$ cat config.mk
export PLATFORM = ihp-sg13g2
export DESIGN_NAME = fetch_redirect_unit
export DESIGN_NICKNAME = d
export VERILOG_FILES = /design/src/rtl/fetch_redirect_unit.sv
export SDC_FILE = /design/constraint.sdc
export NUM_CORES = 1
export LEC_CHECK = 0
export BUFFER_PORTS_ARGS = -buffer_cell sg13g2_buf_2
export CORE_MARGIN = 25
export CORE_UTILIZATION = 52
export CTS_CLUSTER_DIAMETER = 40
export DETAILED_ROUTE_END_ITERATION = 6
export GPL_TIMING_DRIVEN = 0
export HOLD_SLACK_MARGIN = 0.08
export PLACE_DENSITY = 0.82
export SLEW_MARGIN = 20
export SYNTH_ARGS = -nofsm -noshare
export SYNTH_HDL_FRONTEND = slang
export SYNTH_SLANG_ARGS = --single-unit
export TNS_END_PERCENT = 50
$ cat constraint.sdc
create_clock -name clk -period 3.5 [get_ports clk]
set_input_delay 0.175 -clock clk [delete_from_list [all_inputs] [get_ports clk]]
set_output_delay 0.175 -clock clk [all_outputs]
set_load 0.02 [all_outputs]
$ cat src/rtl/fetch_redirect_unit.sv
// Fetch-side PC unit: resolves branch/jump direction, owns the PC, runs a single-outstanding
// instruction-memory handshake and holds one fetched instruction for decode.
module fetch_redirect_unit #(
  parameter int unsigned           AWIDTH   = 32,
  parameter int unsigned           DWIDTH   = 32,
  parameter logic [AWIDTH-1:0]     BASEADDR = 32'h0100_0000
) (
  input  logic              clk,
  input  logic              rst,
  input  logic              resolve_vld_i,
  input  logic [6:0]        opcode_i,
  input  logic [2:0]        funct3_i,
  input  logic              breq_i,
  input  logic              brlt_i,
  input  logic [AWIDTH-1:0] target_i,
  output logic              imem_req_o,
  output logic [AWIDTH-1:0] imem_addr_o,
  input  logic              imem_gnt_i,
  input  logic              imem_rvalid_i,
  input  logic [DWIDTH-1:0] imem_rdata_i,
  output logic              insn_vld_o,
  output logic [DWIDTH-1:0] insn_o,
  output logic [AWIDTH-1:0] insn_pc_o,
  input  logic              insn_rdy_i,
  output logic              redirect_o,
  output logic              misalign_o
);

  localparam logic [6:0] OP_BRANCH = 7'b1100011;
  localparam logic [6:0] OP_JAL    = 7'b1101111;
  localparam logic [6:0] OP_JALR   = 7'b1100111;

  typedef enum logic [1:0] {S_IDLE, S_REQ, S_WAIT} state_t;

  state_t              state_q, state_d;
  logic [AWIDTH-1:0]   pc_q, pc_d;
  logic [AWIDTH-1:0]   inflight_pc_q, inflight_pc_d;
  logic                kill_q, kill_d;
  logic                buf_vld_q, buf_vld_d;
  logic [DWIDTH-1:0]   buf_insn_q, buf_insn_d;
  logic [AWIDTH-1:0]   buf_pc_q, buf_pc_d;
  logic                misalign_q, misalign_d;

  logic                taken;
  logic [AWIDTH-1:0]   tgt_adj;
  logic [AWIDTH-1:0]   tgt_pc;

  // NOTE: every signal assigned in an always_comb gets a default first, so no path infers a latch.
  always_comb begin
    taken = 1'b0;
    case (opcode_i)
      OP_BRANCH: begin
        case (funct3_i)
          3'b000:         taken = breq_i;
          3'b001:         taken = !breq_i;
          3'b100, 3'b110: taken = brlt_i;
          3'b101, 3'b111: taken = !brlt_i;
          default:        taken = 1'b0;
        endcase
      end
      OP_JAL, OP_JALR: taken = 1'b1;
      default:         taken = 1'b0;
    endcase
  end

  assign tgt_adj    = (opcode_i == OP_JALR) ? {target_i[AWIDTH-1:1], 1'b0} : target_i;
  assign tgt_pc     = {tgt_adj[AWIDTH-1:2], 2'b00};
  assign redirect_o = resolve_vld_i & taken;

  // A new fetch may only start if its result will have somewhere to land.
  assign imem_req_o = (state_q == S_REQ) & (!buf_vld_q | insn_rdy_i);

  always_comb begin
    state_d       = state_q;
    pc_d          = pc_q;
    inflight_pc_d = inflight_pc_q;
    kill_d        = kill_q;
    buf_vld_d     = buf_vld_q & !insn_rdy_i;
    buf_insn_d    = buf_insn_q;
    buf_pc_d      = buf_pc_q;
    misalign_d    = redirect_o & (tgt_adj[1:0] != 2'b00);

    case (state_q)
      S_IDLE: state_d = S_REQ;
      S_REQ: begin
        if (imem_req_o && imem_gnt_i) begin
          inflight_pc_d = pc_q;
          pc_d          = pc_q + AWIDTH'(4);
          kill_d        = redirect_o;
          state_d       = S_WAIT;
        end
      end
      S_WAIT: begin
        if (imem_rvalid_i) begin
          if (!kill_q && !redirect_o) begin
            buf_vld_d  = 1'b1;
            buf_insn_d = imem_rdata_i;
            buf_pc_d   = inflight_pc_q;
          end
          kill_d  = 1'b0;
          state_d = S_REQ;
        end else if (redirect_o) begin
          kill_d = 1'b1;
        end
      end
      default: state_d = S_IDLE;
    endcase

    // Redirect overrides sequential increment and discards whatever decode has not yet used.
    if (redirect_o) begin
      pc_d      = tgt_pc;
      buf_vld_d = 1'b0;
    end
  end

  // NOTE: sequential state uses non-blocking assignments so all flops update from pre-edge values.
  always_ff @(posedge clk or posedge rst) begin
    if (rst) begin
      state_q       <= S_IDLE;
      pc_q          <= BASEADDR;
      inflight_pc_q <= '0;
      kill_q        <= 1'b0;
      buf_vld_q     <= 1'b0;
      // NOTE: the buffer payload is reset too, because the outputs it drives must read 0 in reset.
      buf_insn_q    <= '0;
      buf_pc_q      <= '0;
      misalign_q    <= 1'b0;
    end else begin
      state_q       <= state_d;
      pc_q          <= pc_d;
      inflight_pc_q <= inflight_pc_d;
      kill_q        <= kill_d;
      buf_vld_q     <= buf_vld_d;
      buf_insn_q    <= buf_insn_d;
      buf_pc_q      <= buf_pc_d;
      misalign_q    <= misalign_d;
    end
  end

  assign imem_addr_o = pc_q;
  assign insn_vld_o  = buf_vld_q;
  assign insn_o      = buf_insn_q;
  assign insn_pc_o   = buf_pc_q;
  assign misalign_o  = misalign_q;

endmodule

==> key figures <==
Status
  – Status: finished, violations left
  – Violated checks: fanout limit

STA
  – Max Freq: 0.559 GHz
  – Setup-failing EPs final: 0
  – Worst-Margin Slew: 0.405 ns
  – Max-fanout violation count: 1
  – Slew Limit Fails: 0
  – Post-route clock period utilization: 0.511
  – Fin. Hold Viols: 0
  – Final min period: 1.79 ns
  – Clock Skew: 0.00774 ns
  – Final TNS setup: 0 ns
  – RSZ-0062 raised after global routing: false
  – Relative slew slack: 0.838

Place
  – Placed inst area: 0.0117 mm2
  – Placed Instances: 632
  – Port bufs: 177
  – Estimated wirelength of the detail-placed design: 18400 um
  – GPL Wtd Cong: 0.574

Routing
  – Metal2 WL: 13700 um
  – First drt pass iteration count: 4
  – Metal3 WL post-DR: 11700 um
  – Final WL: 26000 um
  – Antenna Nets Post-Route: 0
  – Metal4 Wirelength: 566 um
  – Via/cell ratio: 5.97
  – 1st-iter DRT viols: 253
  – Wire per inst: 34.8 um
  – Post-route DRC: 0
  – Total number of vias: 4467

Critical path
  – Crit path largest cell delay: 0.42 ns
  – CP Capture Type: flop
  – CP Class: flop to flop
  – CP max FO: 7
  – CP Launch Type: flop
  – Worst EP arrival: 2.08 ns
  – Slowest CP cell: nor4_2
  – Req. time, crit path: 3.80 ns
  – Cell repeated most along the worst path: nand4_1
  – Worst path cell trace: and4_1, buf_8, nand4_1, nor4_2, nand4_1, xor2_1, a21oi_1
  – Critical path's top delay family: simple AND/OR/NAND/NOR gates
  – CP Buf/Inv Count: 1

CTS
  – CTS Buf Count: 49
  – CTS Sinks: 127
  – Reg clk slew, reported paths: 0.04 ns
  – H-tree Lvls: 5
  – CTS max path bufs: 3
  – CTS tree: built
  – CTS root buf: buf_4
  – Worst skew pair latency: 0.43 ns

Pwr
  – Clock network power share: 0.200
  – Switching Fraction: 0.246
  – Max VDD drop: 4.67 mV
  – Reg power frac: 0.550
  – Pwr/cell area: 402 mW/mm2
  – Net switching power: 1350 uW
  – Internal: 4140 uW
  – Pleak: 0.403 uW
  – Comb pwr share: 0.250

Finish
  – Final std cells w/o fill: 748
  – Design area: 0.0137 mm2
  – Layout Nets: 831
  – Most common cell after layout, fill and taps aside: buf_2
  – Antenna diodes: 0
  – Share of layout cells above drive strength 1: 0.311
  – Area Growth Syn to Fin: 38.9%
  – Layout fillers: 689
  – Most frequent cells in the layout: buf_2 (178), dfrbpq_1 (127), mux2_1 (91)

Floorplanning
  – Initial core utilization: 0.543
  – I/O pins: 182
  – Core ar.: 0.0181 mm2
  – Chip Width: 187 um
  – Cell row count: 35
  – Tap Count: 0
  – DIE AREA: 0.0352 mm2
  – Die height: 187 um

Logic synthesis
  – Yosys warns: 1
  – Mapped Avg Cell Area: 23.6 um2
  – Post-Synthesis Cells: 416
  – Cell variety after synth: 29
  – Seq/Total Area, Yosys: 0.633
  – Synthesized cell area: 0.00983 mm2
  – Yosys reg bits: 127

Global route
  – Antenna violations before repair: 0
  – All-Layer GR Usage: 0.0972
  – Vias in the first global route: 4733
  – GR Overflow Total: 0
  – First-pass GRT wire length: 38200 um
  – Largest net degree at the start of global routing: 17

Worst hold path
  – Hold crit path type: primary input to flop

Run
  – Max_cap viols: 0
## per-stage QoR
stage	hold slack [ns]	util	power (uW)	setup slack, ns
2_1_floorplan	0.246	-	3770	0.945
3_3_place_gp	0.264	0.633	4280	0.194
3_5_place_dp	0.273	0.648	4340	1.65
4_1_cts	0.0945	0.755	5470	1.72
5_1_grt	0.0992	0.755	5710	1.59
6_report	0.111	0.755	5490	1.71
## routing by layer
| layer | GRT usage | share of wire |
|---|---|---|
| Metal5 | 0 | 0 |
| Metal4 | 0.00161 | 0.022 |
| Metal3 | 0.153 | 0.45 |
| Metal2 | 0.244 | 0.53 |
## cells by family after synthesis
| kind of cell | share of synthesized area |
|---|---|
| compound gates | 0.0358 |
| mux | 0.170 |
| other cells | 0.000738 |
| buf+inv | 0.0299 |
| flops | 0.633 |
| simple gates | 0.0834 |
| xor+xnor | 0.0473 |
## power groups by stage
stage,clock (uW),sequential (uW),combinational [uW]
3_5_place_dp,0,3020,1310
6_report,1100,3020,1370
3_3_place_gp,0,3010,1270
4_1_cts,1090,3010,1370
5_1_grt,1180,3060,1470
2_1_floorplan,0,3210,560
## final timing paths
kind                                     start              end  slack, ns  depth (start not counted)
min in group asynchronous                  rst       insn_o[18]       0.32                          4
worst min-delay path                insn_rdy_i       insn_vld_o       0.11                          4
worst max-delay path            imem_addr_o[9]  imem_addr_o[31]       1.71                          7
worst max register to register  imem_addr_o[9]  imem_addr_o[31]       1.71                          7
worst min register to register      state_q[0]       state_q[0]       0.28                          1
max in group asynchronous                  rst  imem_addr_o[10]       2.49                          7
## what timing repair did
action	in CTS	in global routing
setup buffers	0	0
hold buffers	66	0
endpoints found under the hold margin	69	0
gates resized for setup	0	0
## synth_stat cells (all sizes together)
library cell,count,share of area
a21o,1,0.0013
a21oi,29,0.027
a22oi,2,0.0022
and2,4,0.0037
and3,2,0.0026
and4,5,0.0076
buf,29,0.027
dfrbpq,127,0.63
inv,6,0.0033
mux2,92,0.17
nand2,14,0.010
nand2b,3,0.0028
nand3,8,0.0074
nand3b,1,0.0013
nand4,10,0.011
nor2,30,0.022
nor2b,4,0.0037
nor3,5,0.0046
nor4,3,0.0044
o21ai,6,0.0055
or2,2,0.0018
tielo,1,0.00074
xnor2,16,0.024
xor2,16,0.024
## state kept, by name, summed over array words and instances (netlist names)
register	count
insn_o	32
imem_addr_o	30
inflight_pc_q	30
insn_pc_o	30
state_q	2
insn_vld_o	1
kill_q	1
misalign_o	1
## final cells by class
class	count	area, um2	share of cell area
clock inverters	1	5.44	0.000399
tie cells	4	29.0	0.00213
repair buffers	279	2940	0.216
inverters	6	32.7	0.00239
clock buffers	49	856	0.0627
plain buffers	29	261	0.0191
multi-input cells	253	3310	0.242
flip-flops and latches	127	6220	0.455
## worst reg2reg max path, stage by stage, from the launching register on
cell and delay (ns):
dfrbpq_1 0.25, and4_1 0.20, buf_8 0.09, nand4_1 0.26, nor4_2 0.42, nand4_1 0.22
xor2_1 0.14, a21oi_1 0.09
Power figures use the tool's default switching activity.
